This design was run with modified .lib files in place of the original ASAP7 PDK's. Gate delays, capacitances and power were changed (see the excerpt below), so these are not the results of the original ASAP7. The PDK's .lef, .gds and wire RC files are unchanged.

`src/rtl/muldiv_unit_if.sv`:
```
// Request/response bundle for muldiv_unit: start strobe, operands and op in; busy/done/result out.
interface muldiv_unit_if;
  logic        i_start;
  logic [31:0] i_1;
  logic [31:0] i_2;
  logic [1:0]  i_ctrl;
  logic        o_busy;
  logic        o_done;
  logic [31:0] o_1;
  logic        o_zero;

  modport master (output i_start, i_1, i_2, i_ctrl, input o_busy, o_done, o_1, o_zero);
  modport slave  (input i_start, i_1, i_2, i_ctrl, output o_busy, o_done, o_1, o_zero);
endinterface

```
`src/rtl/muldiv_unit.sv`:
```
// Iterative 32-bit unsigned MUL/MULHU/DIVU/REMU, one radix-2 step per clock.
// Optional MULDIV_ZERO_BYPASS_EN short-cuts zero-operand multiplies and divide-by-zero.
module muldiv_unit (
  input  logic         i_clk,
  input  logic         i_rst_n,
  muldiv_unit_if.slave bus
);
  typedef enum logic [1:0] {IDLE, RUN, DONE} state_t;

  state_t      state;
  logic [4:0]  cnt;
  logic [1:0]  op;
  logic [31:0] opb;   // multiplicand or divisor
  logic [31:0] acc;   // product high half / partial remainder
  logic [31:0] q;     // multiplier -> product low half / dividend -> quotient
  logic        byp;

  logic [32:0] mul_sum, div_sh, div_diff;
  logic [31:0] acc_nxt, q_nxt, res_nxt, byp_res, fin_res;
  logic        byp_hit;

  always_comb begin
    mul_sum  = {1'b0, acc} + (q[0] ? {1'b0, opb} : 33'd0);
    div_sh   = {acc, q[31]};
    div_diff = div_sh - {1'b0, opb};
    if (!op[1]) begin
      acc_nxt = mul_sum[32:1];
      q_nxt   = {mul_sum[0], q[31:1]};
    end else if (!div_diff[32]) begin
      acc_nxt = div_diff[31:0];
      q_nxt   = {q[30:0], 1'b1};
    end else begin
      acc_nxt = div_sh[31:0];
      q_nxt   = {q[30:0], 1'b0};
    end
    // MUL/DIVU take the low/quotient word, MULHU/REMU the high/remainder word
    res_nxt = op[0] ? acc_nxt : q_nxt;
    byp_res = !op[1] ? 32'd0 : (op[0] ? q : 32'hFFFF_FFFF);
    fin_res = byp ? byp_res : res_nxt;
  end

`ifdef MULDIV_ZERO_BYPASS_EN
  assign byp_hit = bus.i_ctrl[1] ? (bus.i_2 == 32'd0)
                                 : ((bus.i_1 == 32'd0) || (bus.i_2 == 32'd0));
`else
  assign byp_hit = 1'b0;
`endif

  always_ff @(posedge i_clk or negedge i_rst_n) begin
    if (!i_rst_n) begin
      state      <= IDLE;
      cnt        <= 5'd0;
      op         <= 2'd0;
      opb        <= 32'd0;
      acc        <= 32'd0;
      q          <= 32'd0;
      byp        <= 1'b0;
      bus.o_busy <= 1'b0;
      bus.o_done <= 1'b0;
      bus.o_1    <= 32'd0;
      bus.o_zero <= 1'b1;
    end else begin
      bus.o_done <= 1'b0;
      case (state)
        IDLE: if (bus.i_start) begin
          op         <= bus.i_ctrl;
          opb        <= bus.i_2;
          acc        <= 32'd0;
          q          <= bus.i_1;
          byp        <= byp_hit;
          // a bypassed op spends a single cycle in RUN, landing o_done one edge after start
          cnt        <= byp_hit ? 5'd31 : 5'd0;
          state      <= RUN;
          bus.o_busy <= 1'b1;
        end
        RUN: begin
          acc <= acc_nxt;
          q   <= q_nxt;
          cnt <= cnt + 5'd1;
          if (cnt == 5'd31) begin
            bus.o_1    <= fin_res;
            bus.o_zero <= (fin_res == 32'd0);
            bus.o_done <= 1'b1;
            state      <= DONE;
          end
        end
        DONE: begin
          state      <= IDLE;
          bus.o_busy <= 1'b0;
        end
        default: begin
          state      <= IDLE;
          bus.o_busy <= 1'b0;
        end
      endcase
    end
  end
endmodule

```
`src/flat_wrapper.sv`:
```
// flat-port wrapper written by rule: the top's interface ports become plain ports
module muldiv_unit_flat 
  (i_clk, i_rst_n, bus_i_start, bus_i_1, bus_i_2, bus_i_ctrl, bus_o_busy, bus_o_done, bus_o_1, bus_o_zero);
  muldiv_unit_if bus_i ();
  input  logic i_clk;
  input  logic i_rst_n;
  input wire logic [$bits(bus_i.i_start)-1:0] bus_i_start;
  input wire logic [$bits(bus_i.i_1)-1:0] bus_i_1;
  input wire logic [$bits(bus_i.i_2)-1:0] bus_i_2;
  input wire logic [$bits(bus_i.i_ctrl)-1:0] bus_i_ctrl;
  output wire logic [$bits(bus_i.o_busy)-1:0] bus_o_busy;
  output wire logic [$bits(bus_i.o_done)-1:0] bus_o_done;
  output wire logic [$bits(bus_i.o_1)-1:0] bus_o_1;
  output wire logic [$bits(bus_i.o_zero)-1:0] bus_o_zero;
  assign bus_i.i_start = bus_i_start;
  assign bus_i.i_1 = bus_i_1;
  assign bus_i.i_2 = bus_i_2;
  assign bus_i.i_ctrl = bus_i_ctrl;
  assign bus_o_busy = bus_i.o_busy;
  assign bus_o_done = bus_i.o_done;
  assign bus_o_1 = bus_i.o_1;
  assign bus_o_zero = bus_i.o_zero;
  muldiv_unit u_core (.i_clk(i_clk), .i_rst_n(i_rst_n), .bus(bus_i));
endmodule
```
`config.mk`:
```
export PLATFORM = asap7
export DESIGN_NAME = muldiv_unit_flat
export DESIGN_NICKNAME = d
export VERILOG_FILES = /design/src/rtl/muldiv_unit_if.sv /design/src/rtl/muldiv_unit.sv /design/src/flat_wrapper.sv
export SDC_FILE = /design/constraint.sdc
export NUM_CORES = 1
export LEC_CHECK = 0
export BUFFER_PORTS_ARGS = -buffer_cell BUFx4_ASAP7_75t_R
export CAP_MARGIN = 5
export CORE_UTILIZATION = 50
export CORNER = WC
export CTS_CLUSTER_SIZE = 28
export DETAILED_ROUTE_END_ITERATION = 16
export PLACE_DENSITY = 0.7
export SYNTH_ARGS = -nofsm -noshare
export SYNTH_HDL_FRONTEND = slang
export SYNTH_SLANG_ARGS = --single-unit
export WC_NLDM_LIB_FILES = /design/modified/asap7sc7p5t_AO_RVT_SS_nldm_211120.lib /design/modified/asap7sc7p5t_INVBUF_RVT_SS_nldm_220122.lib /design/modified/asap7sc7p5t_OA_RVT_SS_nldm_211120.lib /design/modified/asap7sc7p5t_SIMPLE_RVT_SS_nldm_211120.lib /design/modified/asap7sc7p5t_SEQ_RVT_SS_nldm_220123.lib
```
`constraint.sdc`:
```
# times in ps, capacitances in fF
create_clock -name i_clk -period 1250 [get_ports i_clk]
set_input_delay 0 -clock i_clk [delete_from_list [all_inputs] [get_ports i_clk]]
set_output_delay 0 -clock i_clk [all_outputs]
set_load 0.5 [all_outputs]
```
`asap7_excerpts/config.mk`:
```
# Excerpt of asap7/config.mk
# The design's config.mk overrides what is set with ?=.
export DONT_USE_CELLS          = *x1p*_ASAP7* *xp*_ASAP7*
export DONT_USE_CELLS          += SDF* ICG*
export IO_PLACER_H             ?= M4
export IO_PLACER_V             ?= M5
export MIN_ROUTING_LAYER       ?= M2
export MIN_CLK_ROUTING_LAYER   ?= M4
export MAX_ROUTING_LAYER       ?= M7
```
`asap7_excerpts/tech.lef`:
```
# Excerpt of asap7/lef/asap7_tech_1x_201209.lef
LAYER M2
  TYPE ROUTING ;
  DIRECTION HORIZONTAL ;
  WIDTH 0.018 ;
  PITCH 0.045 0.036 ;
END M2
LAYER M3
  TYPE ROUTING ;
  DIRECTION VERTICAL ;
  PITCH 0.036 ;
  WIDTH 0.018 ;
END M3
LAYER M4
  TYPE ROUTING ;
  DIRECTION HORIZONTAL ;
  PITCH 0.048 ;
  WIDTH 0.024 ;
END M4
LAYER M5
  TYPE ROUTING ;
  DIRECTION VERTICAL ;
  PITCH 0.048 ;
  WIDTH 0.024 ;
END M5
LAYER M6
  TYPE ROUTING ;
  DIRECTION HORIZONTAL ;
  PITCH 0.064 ;
  WIDTH 0.032 ;
END M6
LAYER M7
  TYPE ROUTING ;
  DIRECTION VERTICAL ;
  PITCH 0.064 ;
  WIDTH 0.032 ;
  TYPE ROUTING ;
  DIRECTION VERTICAL ;
END M7
# Excerpt of asap7/lef/asap7sc7p5t_28_R_1x_220121a.lef
SITE asap7sc7p5t
  CLASS CORE ;
  SIZE 0.054 BY 0.270 ;
END asap7sc7p5t
```
`asap7_excerpts/setRC.tcl`:
```
# Excerpt of asap7/setRC.tcl
# kohm/um and fF/um, for estimates until the routed wires are extracted.
set_layer_rc -layer M2 -resistance 4.62311E-02 -capacitance 1.84542E-01
set_layer_rc -layer M3 -resistance 3.63251E-02 -capacitance 1.53955E-01
set_layer_rc -layer M4 -resistance 2.03083E-02 -capacitance 1.89434E-01
set_layer_rc -layer M5 -resistance 1.93005E-02 -capacitance 1.71593E-01
set_layer_rc -layer M6 -resistance 1.18619E-02 -capacitance 1.76146E-01
set_layer_rc -layer M7 -resistance 1.25311E-02 -capacitance 1.47030E-01
set_wire_rc -signal -resistance 3.23151E-02 -capacitance 1.73323E-01
set_wire_rc -clock -resistance 5.13971E-02 -capacitance 1.44549E-01
```
`asap7_excerpts/modified/cells.lib`:
```
/* modified .lib (not the original values) */
/* An excerpt, not the whole library; the values are the modified ones that the flow read. Cells:
   for some kinds of gate, the type with the most total area after synthesis of run 1. Some cells of
   the worst setup path after synthesis of run 1 are included. Delay tables are given for some arcs
   of that path, cut to the rows and columns near its slews and loads. Of an arc's conditions, only
   those that set its delay on the path are kept. The other tables are samples, cut to their first
   index points. All files have the units and conditions of the first. Everything else is left out.
   */
/* /design/modified/asap7sc7p5t_AO_RVT_SS_nldm_211120.lib (modified) */
library (asap7sc7p5t_AO_RVT_SS_nldm_211120) {
  delay_model : table_lookup;
  capacitive_load_unit (1,ff);
  leakage_power_unit : "1pW";
  time_unit : "1ps";
  voltage_unit : "1V";
  nom_voltage : 0.63;
  lu_table_template (delay_template_7x7_x1) {
    variable_1 : input_net_transition;
    variable_2 : total_output_net_capacitance;
  }
  power_lut_template (power_template_7x7_x1) {
    variable_1 : input_transition_time;
    variable_2 : total_output_net_capacitance;
  }
  cell (AO21x1_ASAP7_75t_R) {
    area : 0.08748;
    leakage_power () {
      value : 1372.19;
    }
    pin (Y) {
      direction : output;
      function : "(A1 * A2) + (B)";
      internal_power () {
        related_pin : "B";
        when : "(!A1 * !A2)";
        rise_power (power_template_7x7_x1) {
          index_1 ("5, 10");
          index_2 ("0.72, 1.44");
          values ( \
            "0.112292, 0.115975", \
            "0.109039, 0.112865" \
          );
        }
      }
    }
    pin (A1) {
      direction : input;
      capacitance : 0.38588;
    }
    pin (A2) {
      direction : input;
      capacitance : 0.396189;
    }
    pin (B) {
      direction : input;
      capacitance : 0.396856;
    }
  }
  cell (AO31x2_ASAP7_75t_R) {
    area : 0.23328;
    pin (Y) {
      direction : output;
      function : "(A1 * A2 * A3) + (B)";
      timing () {
        related_pin : "A2";
        timing_sense : positive_unate;
        timing_type : combinational;
        cell_rise (delay_template_7x7_x1) {
          index_1 ("10, 20");
          index_2 ("1.44, 2.88");
          values ( \
            "28.1794, 33.3223", \
            "30.399, 35.5413" \
          );
        }
      }
    }
    pin (A1) {
      direction : input;
      capacitance : 0.768638;
    }
    pin (A2) {
      direction : input;
      capacitance : 0.714158;
    }
    pin (A3) {
      direction : input;
      capacitance : 0.707161;
    }
    pin (B) {
      direction : input;
      capacitance : 0.644415;
    }
  }
}
/* /design/modified/asap7sc7p5t_INVBUF_RVT_SS_nldm_220122.lib (modified) */
library (asap7sc7p5t_INVBUF_RVT_SS_nldm_211120) {
  lu_table_template (delay_template_7x7_x1) {
    variable_1 : input_net_transition;
    variable_2 : total_output_net_capacitance;
  }
  cell (BUFx2_ASAP7_75t_R) {
    area : 0.0729;
    leakage_power () {
      value : 2376.23;
    }
    pin (Y) {
      direction : output;
      function : "A";
      timing () {
        related_pin : "A";
        timing_sense : positive_unate;
        timing_type : combinational;
        cell_rise (delay_template_7x7_x1) {
          index_1 ("10, 20, 40, 80");
          index_2 ("1.44, 2.88, 5.76, 11.52");
          values ( \
            "36.0368, 43.3271, 56.4259, 82.1322", \
            "40.9589, 48.1834, 61.4307, 87.0361", \
            "50.2817, 57.5344, 70.7939, 96.2844", \
            "64.2441, 71.701, 85.1343, 110.805" \
          );
        }
      }
    }
    pin (A) {
      direction : input;
      capacitance : 0.491305;
    }
  }
  cell (INVx1_ASAP7_75t_R) {
    area : 0.04374;
    leakage_power () {
      value : 834.446;
    }
    pin (Y) {
      direction : output;
      function : "!A";
      timing () {
        related_pin : "A";
        timing_sense : negative_unate;
        timing_type : combinational;
        cell_rise (delay_template_7x7_x1) {
          index_1 ("20, 40, 80");
          index_2 ("1.44, 2.88");
          values ( \
            "28.2406, 41.335", \
            "37.8249, 52.0372", \
            "50.7621, 70.3928" \
          );
        }
      }
    }
    pin (A) {
      direction : input;
      capacitance : 0.590341;
    }
  }
}
/* /design/modified/asap7sc7p5t_OA_RVT_SS_nldm_211120.lib (modified) */
library (asap7sc7p5t_OA_RVT_SS_nldm_211120) {
  lu_table_template (delay_template_7x7_x1) {
    variable_1 : input_net_transition;
    variable_2 : total_output_net_capacitance;
  }
  cell (OA21x2_ASAP7_75t_R) {
    area : 0.10206;
    leakage_power () {
      value : 1572.28;
    }
    pin (Y) {
      direction : output;
      function : "(A1 * B) + (A2 * B)";
    }
    pin (A1) {
      direction : input;
      capacitance : 0.441184;
    }
    pin (A2) {
      direction : input;
      capacitance : 0.466915;
    }
    pin (B) {
      direction : input;
      capacitance : 0.457183;
    }
  }
  cell (OAI21x1_ASAP7_75t_R) {
    area : 0.11664;
    pin (Y) {
      direction : output;
      function : "(!A1 * !A2) + (!B)";
      timing () {
        related_pin : "A2";
        timing_sense : negative_unate;
        timing_type : combinational;
        cell_fall (delay_template_7x7_x1) {
          index_1 ("40, 80, 160");
          index_2 ("0.72, 1.44, 2.88");
          values ( \
            "17.7524, 21.3654, 28.0001", \
            "23.1563, 27.8618, 35.8662", \
            "30.344, 36.7797, 47.4437" \
          );
        }
      }
    }
    pin (A1) {
      direction : input;
      capacitance : 0.884286;
    }
    pin (A2) {
      direction : input;
      capacitance : 0.751956;
    }
    pin (B) {
      direction : input;
      capacitance : 1.0041;
    }
  }
}
/* /design/modified/asap7sc7p5t_SIMPLE_RVT_SS_nldm_211120.lib (modified) */
library (asap7sc7p5t_SIMPLE_RVT_SS_nldm_211120) {
  lu_table_template (delay_template_7x7_x1) {
    variable_1 : input_net_transition;
    variable_2 : total_output_net_capacitance;
  }
  power_lut_template (power_template_7x7_x1) {
    variable_1 : input_transition_time;
    variable_2 : total_output_net_capacitance;
  }
  cell (AND2x2_ASAP7_75t_R) {
    area : 0.08748;
    leakage_power () {
      value : 2552.06;
    }
    pin (Y) {
      direction : output;
      function : "(A * B)";
    }
    pin (A) {
      direction : input;
      capacitance : 0.416171;
    }
    pin (B) {
      direction : input;
      capacitance : 0.456061;
    }
  }
  cell (AND4x1_ASAP7_75t_R) {
    area : 0.10206;
    pin (Y) {
      direction : output;
      function : "(A * B * C * D)";
      timing () {
        related_pin : "B";
        timing_sense : positive_unate;
        timing_type : combinational;
        cell_rise (delay_template_7x7_x1) {
          index_1 ("10, 20, 40");
          index_2 ("1.44, 2.88");
          values ( \
            "57.6893, 70.6717", \
            "60.3664, 73.3154", \
            "65.8402, 78.765" \
          );
        }
      }
    }
    pin (A) {
      direction : input;
      capacitance : 0.514347;
    }
    pin (B) {
      direction : input;
      capacitance : 0.475175;
    }
    pin (C) {
      direction : input;
      capacitance : 0.471797;
    }
    pin (D) {
      direction : input;
      capacitance : 0.489627;
    }
  }
  cell (FAx1_ASAP7_75t_R) {
    area : 0.20412;
    pin (CON) {
      direction : output;
      function : "(!A * !B) + (!A * !CI) + (!B * !CI)";
      timing () {
        related_pin : "B";
        timing_sense : negative_unate;
        timing_type : combinational;
        when : "(A * !CI)";
        cell_fall (delay_template_7x7_x1) {
          index_1 ("20, 40, 80");
          index_2 ("1.44, 2.88");
          values ( \
            "32.7831, 45.1647", \
            "39.3433, 51.8629", \
            "51.6503, 65.4026" \
          );
        }
      }
    }
    pin (SN) {
      direction : output;
      function : "(A * B * !CI) + (A * !B * CI) + (!A * B * CI) + (!A * !B * !CI)";
    }
    pin (A) {
      direction : input;
      capacitance : 1.59735;
    }
    pin (B) {
      direction : input;
      capacitance : 1.74778;
    }
    pin (CI) {
      direction : input;
      capacitance : 1.32629;
    }
  }
  cell (MAJx2_ASAP7_75t_R) {
    area : 0.13122;
    leakage_power () {
      value : 1668.2;
    }
    pin (Y) {
      direction : output;
      function : "(A * B) + (A * C) + (B * C)";
    }
    pin (A) {
      direction : input;
      capacitance : 0.528086;
    }
    pin (B) {
      direction : input;
      capacitance : 0.993918;
    }
    pin (C) {
      direction : input;
      capacitance : 0.83849;
    }
  }
  cell (NAND2x1_ASAP7_75t_R) {
    area : 0.08748;
    leakage_power () {
      value : 1040.3;
    }
    pin (Y) {
      direction : output;
      function : "(!A) + (!B)";
      timing () {
        related_pin : "B";
        timing_sense : negative_unate;
        timing_type : combinational;
        cell_rise (delay_template_7x7_x1) {
          index_1 ("10, 20");
          index_2 ("0.72, 1.44");
          values ( \
            "16.3345, 22.1286", \
            "20.5312, 26.114" \
          );
        }
      }
    }
    pin (A) {
      direction : input;
      capacitance : 0.832409;
    }
    pin (B) {
      direction : input;
      capacitance : 0.832;
    }
  }
  cell (NOR2x1_ASAP7_75t_R) {
    area : 0.08748;
    leakage_power () {
      value : 1474.26;
    }
    pin (Y) {
      direction : output;
      function : "(!A * !B)";
      timing () {
        related_pin : "A";
        timing_sense : negative_unate;
        timing_type : combinational;
        cell_rise (delay_template_7x7_x1) {
          index_1 ("5, 10");
          index_2 ("0.72, 1.44");
          values ( \
            "12.6897, 16.9213", \
            "14.1749, 18.4379" \
          );
        }
      }
    }
    pin (A) {
      direction : input;
      capacitance : 0.874391;
    }
    pin (B) {
      direction : input;
      capacitance : 0.888758;
    }
  }
  cell (OR3x1_ASAP7_75t_R) {
    area : 0.08748;
    leakage_power () {
      value : 1045.51;
    }
    pin (Y) {
      direction : output;
      function : "(A) + (B) + (C)";
    }
    pin (A) {
      direction : input;
      capacitance : 0.477786;
    }
    pin (B) {
      direction : input;
      capacitance : 0.444486;
    }
    pin (C) {
      direction : input;
      capacitance : 0.444939;
    }
  }
  cell (OR5x1_ASAP7_75t_R) {
    area : 0.11664;
    pin (Y) {
      direction : output;
      function : "(A) + (B) + (C) + (D) + (E)";
      timing () {
        related_pin : "E";
        timing_sense : positive_unate;
        timing_type : combinational;
        cell_fall (delay_template_7x7_x1) {
          index_1 ("5, 10, 20, 40");
          index_2 ("0.72, 1.44, 2.88");
          values ( \
            "52.9794, 58.2976, 66.6933", \
            "53.8515, 59.1719, 67.5712", \
            "55.285, 60.596, 68.9782", \
            "57.5975, 62.9057, 71.3101" \
          );
        }
      }
    }
    pin (A) {
      direction : input;
      capacitance : 0.42026;
    }
    pin (B) {
      direction : input;
      capacitance : 0.378223;
    }
    pin (C) {
      direction : input;
      capacitance : 0.376879;
    }
    pin (D) {
      direction : input;
      capacitance : 0.377992;
    }
    pin (E) {
      direction : input;
      capacitance : 0.410353;
    }
  }
  cell (TIEHIx1_ASAP7_75t_R) {
    area : 0.04374;
    leakage_power () {
      value : 1.03824;
    }
    pin (H) {
      direction : output;
      function : "1";
    }
  }
  cell (XNOR2x2_ASAP7_75t_R) {
    area : 0.16038;
    leakage_power () {
      value : 2099.17;
    }
    pin (Y) {
      direction : output;
      function : "(A * B) + (!A * !B)";
      timing () {
        related_pin : "B";
        timing_sense : negative_unate;
        timing_type : combinational;
        when : "!A";
        cell_fall (delay_template_7x7_x1) {
          index_1 ("10, 20, 40");
          index_2 ("1.44, 2.88, 5.76");
          values ( \
            "54.5198, 60.2974, 69.5991", \
            "57.63, 63.396, 72.7115", \
            "63.2064, 68.9818, 78.2884" \
          );
        }
      }
      internal_power () {
        related_pin : "B";
        when : "!A";
        rise_power (power_template_7x7_x1) {
          index_1 ("5, 10, 20");
          index_2 ("1.44, 2.88, 5.76");
          values ( \
            "0.398519, 0.404205, 0.409709", \
            "0.394872, 0.400439, 0.405964", \
            "0.391275, 0.396874, 0.402426" \
          );
        }
      }
    }
    pin (A) {
      direction : input;
      capacitance : 0.857081;
    }
    pin (B) {
      direction : input;
      capacitance : 0.815851;
    }
  }
}
/* /design/modified/asap7sc7p5t_SEQ_RVT_SS_nldm_220123.lib (modified) */
library (asap7sc7p5t_SEQ_RVT_SS_nldm_220123) {
  lu_table_template (delay_template_7x7) {
    variable_1 : input_net_transition;
    variable_2 : total_output_net_capacitance;
  }
  power_lut_template (passive_power_template_7x1) {
    variable_1 : input_transition_time;
  }
  cell (DFFASRHQNx1_ASAP7_75t_R) {
    area : 0.37908;
    leakage_power () {
      value : 2923.2;
    }
    pin (QN) {
      direction : output;
      function : "IQN";
      timing () {
        related_pin : "CLK";
        timing_sense : non_unate;
        timing_type : rising_edge;
        cell_rise (delay_template_7x7) {
          index_1 ("5, 10");
          index_2 ("0.72, 1.44");
          values ( \
            "68.6241, 76.0231", \
            "70.3003, 77.7127" \
          );
        }
      }
    }
    pin (CLK) {
      direction : input;
      capacitance : 0.308127;
      internal_power () {
        when : "(!D * !RESETN * !SETN * !QN)";
        rise_power (passive_power_template_7x1) {
          index_1 ("5, 10");
          values ( \
            "0.299298, 0.297081" \
          );
        }
      }
    }
    pin (D) {
      direction : input;
      capacitance : 0.374746;
    }
    pin (RESETN) {
      direction : input;
      capacitance : 0.499858;
    }
    pin (SETN) {
      direction : input;
      capacitance : 0.728751;
    }
    ff (IQN,IQNN) {
      clear : "!SETN";
      clocked_on : "CLK";
      next_state : "!D";
      preset : "!RESETN";
    }
  }
}
```
Results with the modified .lib:
**Word-level counts from Yosys, hierarchy flattened**

Index checks and enable logic that the tools add are counted.
W data, S select, Z words.

- Mux-type cells: 19
- Equal/unequal tests: 4
- Reductions and logical operators: 8
- Bitwise gates (word level): 1
- Add/subtract/negate cells: 3

Operators by type and width:

| cell | count |
|---|---|
| $mux W32 | 7 |
| $pmux W32 S2 | 2 |
| $add A32 B33 Y33 | 1 |
| $sub A33 B32 Y33 | 1 |
| $logic_not A32 Y1 | 1 |
| $pmux W5 S2 | 1 |
| $reduce_and A2 Y1 | 5 |
| $add A5 B1 Y5 const B | 1 |
| $eq A5 B5 Y1 const B | 1 |
| $mux W5 | 1 |
| $mux W1 | 4 |
| $mux W2 | 2 |
| $pmux W2 S2 | 1 |
| $eq A2 B1 Y1 const B | 1 |
| $logic_not A2 Y1 | 1 |
| $ne A2 B1 Y1 const B | 1 |
| $ne A2 B2 Y1 const B | 1 |
| $pmux W1 S2 | 1 |
| $reduce_bool A2 Y1 | 1 |
| $not A1 Y1 | 1 |

- Flip-flop bits (word level): 140
- Output and inout port bits: 35
- Input port bits: 69
- Word-level logic and storage cells: 45

**Logic depth before layout (Yosys ltp)**

Gate-level depths: netlist of run 1.

- Depth in word-level cells: 5
- Depth in mapped cells: 20

**Worst setup path before layout of run 1**

OpenSTA, ideal clock, no wires.

- Path type: register to register
- From: reg u_core.q[0]
- To: reg, netlist name u_core.bus.o_zero
- Arrival: 1,012.6 ps
- Data required time: 1,215.3 ps
- Library setup time: 34.7 ps
- Slack: 202.8 ps
- Clock period less this slack: 1,047.2 ps
- Buffers on the path: 5
- Stages on the path, launching flop included: 21
- Cells stage by stage: DFFASRHQNx1 > BUFx3 > BUFx2 > BUFx2 > BUFx2 > OR3x1 > BUFx2 > FAx1 > INVx1 > OA31x2 > AO31x2 > AND4x1 > OR2x2 > XNOR2x2 > NAND2x1 > AND5x1 > OAI21x1 > OR3x1 > OR5x1 > OR4x1 > OAI22x1

- Word-level cells in the longest chain between the ends: 5

RTL lines:

| item | line | text |
|---|---|---|
| start, declared | muldiv_unit.sv:15 | `logic [31:0] q;` |
| start signal, assigned | muldiv_unit.sv:69 | `q <= bus.i_1;` |
| start signal, assigned | muldiv_unit.sv:78 | `q <= q_nxt;` |
| $mux W32 | muldiv_unit.sv:23 | `mul_sum = {1'b0, acc} + (q[0] ? {1'b0, opb} : 33'd0);` |
| $add A32 B33 Y33 | muldiv_unit.sv:23 |  |
| $mux W32 | muldiv_unit.sv:26 | `if (!op[1]) begin` |
| $mux W32 (*) | muldiv_unit.sv:37 | `res_nxt = op[0] ? acc_nxt : q_nxt;` |
| $logic_not A32 Y1 (*) | muldiv_unit.sv:82 | `bus.o_zero <= (fin_res == 32'd0);` |

Every way passes the cells marked *; elsewhere a longest branch is shown, timed or not.
A chain may end at the register's enable or synchronous reset.

**Worst setup path in the final report of run 1**

- From: reg u_core.acc[12]
- To: reg, netlist name u_core.bus.o_zero

- Word-level cells in the longest chain between the ends: 5

RTL lines:

| item | line | text |
|---|---|---|
| start, declared | muldiv_unit.sv:14 | `logic [31:0] acc;` |
| start signal, assigned | muldiv_unit.sv:77 | `acc <= acc_nxt;` |
| $sub A33 B32 Y33 | muldiv_unit.sv:25 | `div_diff = div_sh - {1'b0, opb};` |
| $mux W1 or $mux W32 (tied branches) | muldiv_unit.sv:29 | `end else if (!div_diff[32]) begin` |
| $mux W32 | muldiv_unit.sv:26 |  |
| $mux W32 (*) | muldiv_unit.sv:37 |  |
| $logic_not A32 Y1 (*) | muldiv_unit.sv:82 |  |

Marks and branches as above.

**The excerpt's cells in the synthesized netlist of run 1**

Cells by type:

| library cell | count | area of all instances (sq um) |
|---|---|---|
| DFFASRHQNx1 | 140 | 53.071 |
| XNOR2x2 | 96 | 15.396 |
| AO21x1 | 165 | 14.434 |
| BUFx2 | 194 | 14.143 |
| AND2x2 | 160 | 13.997 |
| NAND2x1 | 115 | 10.060 |
| NOR2x1 | 94 | 8.223 |
| OA21x2 | 68 | 6.940 |
| INVx1 | 135 | 5.905 |
| OR3x1 | 57 | 4.986 |
| OAI21x1 | 33 | 3.849 |
| MAJx2 | 24 | 3.149 |
| AO31x2 | 12 | 2.799 |
| AND4x1 | 24 | 2.449 |
| OR5x1 | 7 | 0.816 |
| FAx1 | 2 | 0.408 |
| TIEHIx1 | 1 | 0.044 |
| types not in the excerpt (28) | 458 | 56.775 |
| all cells | 1,785 | 217.446 |

**Worst setup path after synthesis of run 1, arc by arc**

OpenSTA, ideal clock, no wires.

- Path type: register to register
- Launch clock arrival: 0.0 ps

Arcs:

| library cell | timing arc | edge in and out | input transition (ps) | load (fF) | cell delay (ps) |
|---|---|---|---|---|---|
| DFFASRHQNx1 | CLK -> QN | rise -> rise | 0.0 | 0.57 | 65.4 |
| BUFx3 | A -> Y | rise -> rise | 25.0 | 4.67 | 50.3 |
| BUFx2 | A -> Y | rise -> rise | 39.1 | 5.74 | 70.3 |
| BUFx2 | A -> Y | rise -> rise | 63.5 | 6.51 | 82.5 |
| BUFx2 | A -> Y | rise -> rise | 71.6 | 6.80 | 86.7 |
| OR3x1 | C -> Y | rise -> rise | 74.7 | 0.49 | 28.3 |
| BUFx2 | A -> Y | rise -> rise | 10.7 | 2.22 | 40.4 |
| FAx1 | B -> CON | rise -> fall | 30.2 | 2.19 | 42.6 |
| INVx1 | A -> Y | fall -> rise | 65.1 | 2.36 | 57.2 |
| OA31x2 | A2 -> Y | rise -> rise | 70.2 | 0.71 | 51.2 |
| AO31x2 | A2 -> Y | rise -> rise | 16.1 | 1.61 | 30.2 |
| AND4x1 | B -> Y | rise -> rise | 19.2 | 1.47 | 60.4 |
| OR2x2 | A -> Y | rise -> rise | 39.4 | 0.82 | 27.5 |
| XNOR2x2 | B -> Y | rise -> fall | 10.3 | 0.83 | 52.2 |
| NAND2x1 | B -> Y | fall -> rise | 16.4 | 0.44 | 16.8 |
| AND5x1 | E -> Y | rise -> rise | 31.2 | 1.72 | 82.8 |
| OAI21x1 | A2 -> Y | rise -> fall | 46.2 | 0.91 | 19.6 |
| OR3x1 | C -> Y | fall -> fall | 23.3 | 0.41 | 33.4 |
| OR5x1 | E -> Y | fall -> fall | 11.8 | 0.44 | 52.0 |
| OR4x1 | C -> Y | fall -> fall | 17.2 | 0.88 | 44.7 |
| OAI22x1 | B2 -> Y | fall -> rise | 18.1 | 0.37 | 18.1 |

- Arrival: 1,012.6 ps
- Data required time: 1,215.3 ps
- Slack: 202.8 ps

Results with the modified .lib:
==> results of run 1 <==
## placed cells by master (no fill, tap or decap), drive strengths merged, types with 3 or more instances in the layout
cell	instances
OA21	68
NAND3	5
AOI211	14
INV	151
DFFASRHQN	140
NAND2	115
OAI22	18
NOR3	3
MAJ	24
AOI21	42
OR4	14
AND4	24
AND3	57
AO221	28
XNOR2	101
XOR2	36
AO21	165
OR2	36
AO32	70
AO31	12
BUF	450
OR5	7
TIEHI	140
NOR2	94
AO211	5
OA211	42
AO22	22
OAI21	33
OA31	13
OR3	57
AND2	161
## metrics by stage
| step | cell area [sq um] | worst slack [ps] | instances | util | hold WS, ps |
|---|---|---|---|---|---|
| after global placement | 223 | 278 | 1970 | 0.523 | 48.8 |
| after global routing | 251 | 208 | 2311 | 0.589 | 2.99 |
| after detailed placement | 223 | 260 | 1970 | 0.523 | 50.3 |
| after floorplan | 224 | 203 | 1924 | - | -39.0 |
| after CTS | 251 | 248 | 2311 | 0.589 | 8.74 |
| final | 251 | 232 | 2311 | 0.589 | 9.30 |
## cell type report
class                   count  area share
flip-flops and latches    140       0.211
well taps                 152      0.0176
multi-input cells        1278       0.560
repair buffers            428       0.139
tie cells                 140      0.0244
clock inverters            10     0.00302
inverters                 141      0.0252
clock buffers              22      0.0194
## worst register-to-register path, stage by stage (launching register included)
cell and delay [ps]:
DFFASRHQNx1 165, INVx2 90, OA211x2 70, OA31x2 37, AND2x2 37, AOI211x1 59, OA21x2 79, XNOR2x1 75
BUFx6f 105, AOI211x1 44, OR4x1 45, OR5x1 54, OR5x1 54, OR4x1 46, OAI22x1 19
## worst paths after layout
path | start | to | slack, ps
max in group asynchronous | i_rst_n | u_core.bus.o_zero$_DFFE_PN1P_ | 1111
min in group i_clk | bus_i_start | u_core.q[0]$_DFFE_PN0P_ | 20
min | i_rst_n | u_core.acc[2]$_DFFE_PN0P_ | 9
max | u_core.acc[12]$_DFFE_PN0P_ | u_core.bus.o_zero$_DFFE_PN1P_ | 232
min reg2reg | u_core.cnt[2]$_DFFE_PN0P_ | u_core.cnt[2]$_DFFE_PN0P_ | 79
max reg2reg | u_core.acc[12]$_DFFE_PN0P_ | u_core.bus.o_zero$_DFFE_PN1P_ | 232
## layer usage
| layer | track usage | vias up |
|---|---|---|
| M7 | 0 | - |
| M5 | 0.0314 | 0 |
| M3 | 0.269 | 1367 |
| M1 | - | 6693 |
| M4 | 0.0354 | 138 |
| M2 | 0.299 | 10200 |
| M6 | 0 | 0 |
## logic make-up (layout without fill, tap and decap cells)
group / Yosys count / count (layout) / synth area share
compound gates: 540 / 540 / 0.292
xor+xnor: 137 / 137 / 0.101
fa+ha+maj: 26 / 26 / 0.0164
buf+inv: 366 / 601 / 0.108
flops: 140 / 140 / 0.244
other cells: 1 / 140 / 0.000201
simple gates: 575 / 575 / 0.238
## flip-flops by register name, summed over array words and instances (netlist names)
name / cells
u_core.bus.o_done: 1
u_core.bus.o_1: 32
u_core.opb: 32
u_core.bus.o_busy: 1
u_core.bus.o_zero: 1
u_core.state: 2
u_core.op: 2
u_core.cnt: 5
u_core.q: 32
u_core.acc: 32
## timing repair
item,CTS,global route
setup buffers,0,0
hold endpoints to repair,242,0
hold buffers,309,0
==> impl_metrics.yaml, run 1 <==
outcome:
  run_status: "finished clean"
detailed_routing:
  routed-via-count: 18400
  dr_drc_count: 0
  route.final.wire_length_mm: 5.75
  top_layer: "M5"
  detail-route-antenna-nets: 0
  wl_m4_microns: 671
  mean_number_of_vias_per_cell: 7.98
  drt_iter0_markers: 443
  wl_m2_mm: 2.03
  routed-wl-m3_mm: 2.88
  detail_route.wl_per_cell_microns: 2.49
  number_of_optimization_iterations_in_the_first_detailed_route_pass: 4
yosys:
  ys_seq_elements: 140
  postSynthCellCount: 1785
  ys_top_cells_by_area: "DFFASRHQNx1 (24%), XNOR2x2 (7.1%), AO21x1 (6.6%), BUFx2 (6.5%), AND2x2 (6.4%)"
  post-synth-top-count-cell: "BUFx2"
  synthArstFlopShare: 1.00
  synthDominantCellAreaShare: 0.244
  post_synth.cell_area_avg_sq_um: 0.122
  synthDistinctLibCells: 45
  seq_area_frac_synth: 0.244
  synthDominantAreaCellType: "DFFASRHQNx1"
  syn-cell-area_sq_um: 217
  synth_top_flop_cell: "DFFASRHQNx1"
  synth_commonest_cells: "BUFx2 (194), AO21x1 (165), AND2x2 (160)"
  yosys_warnings: 1
timing:
  fin_crit_sh: 0.815
  fin_skew_ps: 13.0
  final-setup-viol-count: 0
  achievable-frequency_mhz: 982
  post-route-min-period_ps: 1018
  rsz0062_at_grt: "no"
  timing.final.max_slew_violations: 0
  final_hold_viol_count: 0
  worst-slew-pin-transition_ps: 286
  maxSlewHeadroom: 0.105
  finalSetupTns_ps: 0
die:
  starting_density_of_the_core: 0.510
  io-pin-count: 104
  die_h_microns: 22.9
  row_count: 76
  fp.coreArea_sq_um: 427
  area_of_the_die_sq_um: 522
  die_width_microns: 22.9
clocking:
  htreeDepth: 4
  tritoncts: "done"
  clock_latency_ps: 193
  clock-root-buffer: "BUFx4"
  clkTransAtPathRegs_ps: 33
  cts_sinks: 140
  cts_made_buffers: 17
  cts_buffer_depth: 2
worst_hold_path:
  hp-class: "in -> async"
placement:
  routabilityCongestion: 0.621
  half_perimeter_wire_length_after_detailed_placement_mm: 4.16
  port_buffers: 103
run:
  max-cap-violations: 0
critical_path:
  crit_path_end_kind: "flip-flop"
  worst_r2r_path_depth: 14
  worstPathMaxFanout: 29
  cell_with_the_largest_stage_delay_on_the_worst_path: "DFFASRHQNx1"
  critical_path_arrival_ps: 1170
  timing_worst_setup_path_type: "reg -> reg"
  crit_cells: 14
  critPathTopFamily: "compound AO/OA/AOI/OAI gates"
  cp_slowest_stage_delay_ps: 165
  path_buf_inv: 2
  critical_path.cell_chain: "INVx2 > OA211x2 > OA31x2 > AND2x2 > AOI211x1 > OA21x2 > XNOR2x1 > BUFx6f > AOI211x1 > OR4x1 > OR5x1 > OR5x1 > OR4x1 > OAI22x1"
  timing.critical_path.from_type: "flip-flop"
  worst-endpoint-required_ps: 1401
global_routing:
  wire_length_of_the_first_global_routing_pass_mm: 8.69
  grt_pass1_vias: 16300
  track_usage: 0.130
  grt_overflow_total: 0
  largest_net_degree_at_the_start_of_global_routing: 73
cells_and_area:
  multi_input_comb_area_sq_um: 141
  antenna-diode-count: 0
  layout.nets: 2217
  syn2layout_area_growth_pct: 15.6
  nFillCells: 2280
  final-seq-area_sq_um: 53.1
  post_route_cells_drive_above_1_share: 0.447
Power of run 1 is not shown: default switching activity piles up to over one toggle a cycle in this logic, so the estimate is an artifact.
==> run 2: changes to the inputs <==
--- a/config.mk
+++ b/config.mk
@@ -5,6 +5,7 @@
 export SDC_FILE = /design/constraint.sdc
 export NUM_CORES = 1
 export LEC_CHECK = 0
+export ABC_AREA = 1
 export BUFFER_PORTS_ARGS = -buffer_cell BUFx4_ASAP7_75t_R
 export CAP_MARGIN = 5
 export CORE_UTILIZATION = 50
==> constraint.sdc (replaced) <==
# times in ps, capacitances in fF
create_clock -name i_clk -period 1030 [get_ports i_clk]
set_input_delay 0 -clock i_clk [delete_from_list [all_inputs] [get_ports i_clk]]
set_output_delay 0 -clock i_clk [all_outputs]
set_load 0.5 [all_outputs]
Results with the modified .lib:
==> run 2 against run 1 <==
Net effect:
- utilization is 0.66 points lower
- clock skew fell by 0.90 ps
- critical path type unchanged
- sequential cell count did not move
==> impl_metrics.yaml, run 2 <==
cells_and_area:
  layout.nets: 2280
  nFillCells: 2277
  multi_input_comb_area_sq_um: 134
  layout_commonest_cell: "BUFx2"
  antenna-diode-count: 0
  final_cell_count_no_fill: 2374
  post_route_cells_drive_above_1_share: 0.287
  syn2layout_area_growth_pct: 15.1
  final-seq-area_sq_um: 53.1
  fin_util: 0.582
  leading_cell_types_in_the_layout_fill_and_taps_excluded: "BUFx2 (278), NOR2x1 (268), INVx1 (232)"
critical_path:
  cell_with_the_largest_stage_delay_on_the_worst_path: "DFFASRHQNx1"
  cp_slowest_stage_delay_ps: 104
  critical_path.cell_chain: "INVx1 > NOR2x1 > FAx1 > INVx1 > AOI21x1 > OAI21x1 > OAI21x1 > AOI21x1 > OAI21x1 > NOR2x2 > NOR2x2 > NOR2x1 > OAI21x1 > AOI21x1 > NOR2x1 > NAND2x1 > NOR2x1 > NAND2x1 > OAI21x1"
  critical_path_arrival_ps: 964
  critPathTopFamily: "simple AND/OR/NAND/NOR gates"
  timing_worst_setup_path_type: "reg -> reg"
  crit_cells: 19
  reg2reg_setup_slack_ps: 222
  path_buf_inv: 2
  timing.critical_path.from_type: "flip-flop"
  crit_path_end_kind: "flip-flop"
  worst_r2r_path_depth: 19
  crit-reg2reg-launch: "u_core.q[31]$_DFFE_PN0P_"
  worst-endpoint-required_ps: 1187
  worstPathMaxFanout: 29
  critical-path-top-cell-by-count: "OAI21x1"
  regToRegEndpoint: "u_core.bus.o_zero$_DFFE_PN1P_"
outcome:
  run_status: "finished clean"
worst_hold_path:
  hp-class: "in -> reg"
  holdPathStages: 6
  hold_end: "u_core.opb[18]$_DFFE_PN0P_"
  hold_path_startpoint: "bus_i_2[18]"
yosys:
  syn-cell-area_sq_um: 214
  seq_area_frac_synth: 0.248
  synthDominantAreaCellType: "DFFASRHQNx1"
  post_synth.cell_area_avg_sq_um: 0.116
  synth_commonest_cells: "NOR2x1 (268), INVx1 (235), AOI21x1 (230)"
  synthDistinctLibCells: 33
  synthArstFlopShare: 1.00
  postSynthCellCount: 1850
  yosys_warnings: 1
  synth_top_flop_cell: "DFFASRHQNx1"
  post-synth-top-count-cell: "NOR2x1"
  ys_seq_elements: 140
  ys_top_cells_by_area: "DFFASRHQNx1 (25%), AOI21x1 (13%), NOR2x1 (11%), OAI21x1 (6.4%), AO21x1 (6.0%)"
  synthDominantCellAreaShare: 0.248
die:
  fp.coreArea_sq_um: 423
  io-pin-count: 104
  die_h_microns: 22.7
  die_width_microns: 22.7
  starting_density_of_the_core: 0.506
  area_of_the_die_sq_um: 515
  row_count: 76
detailed_routing:
  route.final.wire_length_mm: 5.48
  drt_iter0_markers: 324
  detail-route-antenna-nets: 0
  routed-wl-m3_mm: 2.84
  routed-via-count: 17300
  wl_m4_microns: 546
  dr_drc_count: 0
  wl_m2_mm: 1.95
  detail_route.wl_per_cell_microns: 2.31
  mean_number_of_vias_per_cell: 7.28
  top_layer: "M6"
  number_of_optimization_iterations_in_the_first_detailed_route_pass: 4
timing:
  worst-slew-pin-transition_ps: 279
  achievable-frequency_mhz: 1240
  final_hold_viol_count: 0
  timing.final.max_slew_violations: 0
  timing.hold.ws_ps: 8.29
  fin_skew_ps: 12.1
  rsz0062_at_grt: "no"
  finalSetupTns_ps: 0
  maxSlewHeadroom: 0.129
  post-route-min-period_ps: 808
  fin_crit_sh: 0.784
  final-setup-viol-count: 0
clocking:
  cts_sinks: 140
  tritoncts: "done"
  clock_latency_ps: 187
  cts_buffer_depth: 2
  post_cts_hold_buffer_count: 270
  clock-root-buffer: "BUFx4"
  htreeDepth: 4
  post_cts.repair.setup_buffers: 0
  clkTransAtPathRegs_ps: 33
  cts_made_buffers: 17
run:
  max-cap-violations: 0
global_routing:
  grt_overflow_total: 0
  largest_net_degree_at_the_start_of_global_routing: 76
  track_usage: 0.131
  wire_length_of_the_first_global_routing_pass_mm: 8.45
  grt_pass1_vias: 15700
placement:
  total_instance_count_after_detailed_placement: 2064
  half_perimeter_wire_length_after_detailed_placement_mm: 4.26
  port_buffers: 103
  routabilityCongestion: 0.618
-- run 2: changes by cell type in the layout (fill, tap and decap cells not counted), moves of 27 or more --
cell | previous run | this run
AO221x1 | 28 | 1
AOI21x1 | 42 | 230
NOR3x1 | 3 | 36
AND3x1 | 57 | 5
OA211x2 | 42 | 7
XNOR2x2 | 96 | 11
NOR2x1 | 94 | 268
INVx1 | 132 | 232
BUFx2 | 309 | 278
OAI21x1 | 33 | 117
AND2x2 | 160 | 24
AO32x1 | 70 | 34
NAND2x1 | 115 | 145
-- run 2: kinds of logic (layout without fill, tap and decap cells) --
logic type      Yosys count  in the layout  synth area share
simple gates            582            582             0.256
fa+ha+maj                 2              2           0.00191
compound gates          635            635             0.330
xor+xnor                 54             54            0.0404
flops                   140            140             0.248
other cells               1            140          0.000204
buf+inv                 436            669             0.124
-- run 2: worst max path at each step --
| stage | startpoint | to | slack, ps |
|---|---|---|---|
| floorplan | u_core.q[31]$_DFFE_PN0P_ | u_core.bus.o_zero$_DFFE_PN1P_ | 328 |
| global placement | u_core.q[31]$_DFFE_PN0P_ | u_core.bus.o_zero$_DFFE_PN1P_ | 255 |
| detailed placement | u_core.q[31]$_DFFE_PN0P_ | u_core.bus.o_zero$_DFFE_PN1P_ | 237 |
| CTS | u_core.q[31]$_DFFE_PN0P_ | u_core.bus.o_zero$_DFFE_PN1P_ | 235 |
| global route | u_core.q[31]$_DFFE_PN0P_ | u_core.bus.o_zero$_DFFE_PN1P_ | 180 |
| finish | u_core.q[31]$_DFFE_PN0P_ | u_core.bus.o_zero$_DFFE_PN1P_ | 222 |
-- run 2: per-layer routing --
layer / vias to the layer above / global-route usage
M1: 6542 / -
M6: 0 / 0
M7: - / 0
M2: 9509 / 0.299
M5: 2 / 0.0239
M3: 1090 / 0.281
M4: 128 / 0.0305
-- run 2: worst min-delay path, stage by stage --
cell    delay, ps
BUFx2          26
BUFx2          32
BUFx4          43
BUFx2          35
AO21x1         22
BUFx2          31
-- run 2: per-stage QoR --
stage	setup slack, ps	cell area, sq um
3_5_place_dp	237	221
6_report	222	247
4_1_cts	235	246
2_1_floorplan	328	220
5_1_grt	180	247
3_3_place_gp	255	221
-- run 2: cell type report --
| type | instances | area share |
|---|---|---|
| multi-input cells | 1273 | 0.545 |
| flip-flops and latches | 140 | 0.215 |
| well taps | 152 | 0.0180 |
| clock inverters | 9 | 0.00242 |
| repair buffers | 396 | 0.132 |
| clock buffers | 23 | 0.0189 |
| tie cells | 140 | 0.0248 |
| inverters | 241 | 0.0436 |
Power of run 2 is left out for the same reason.
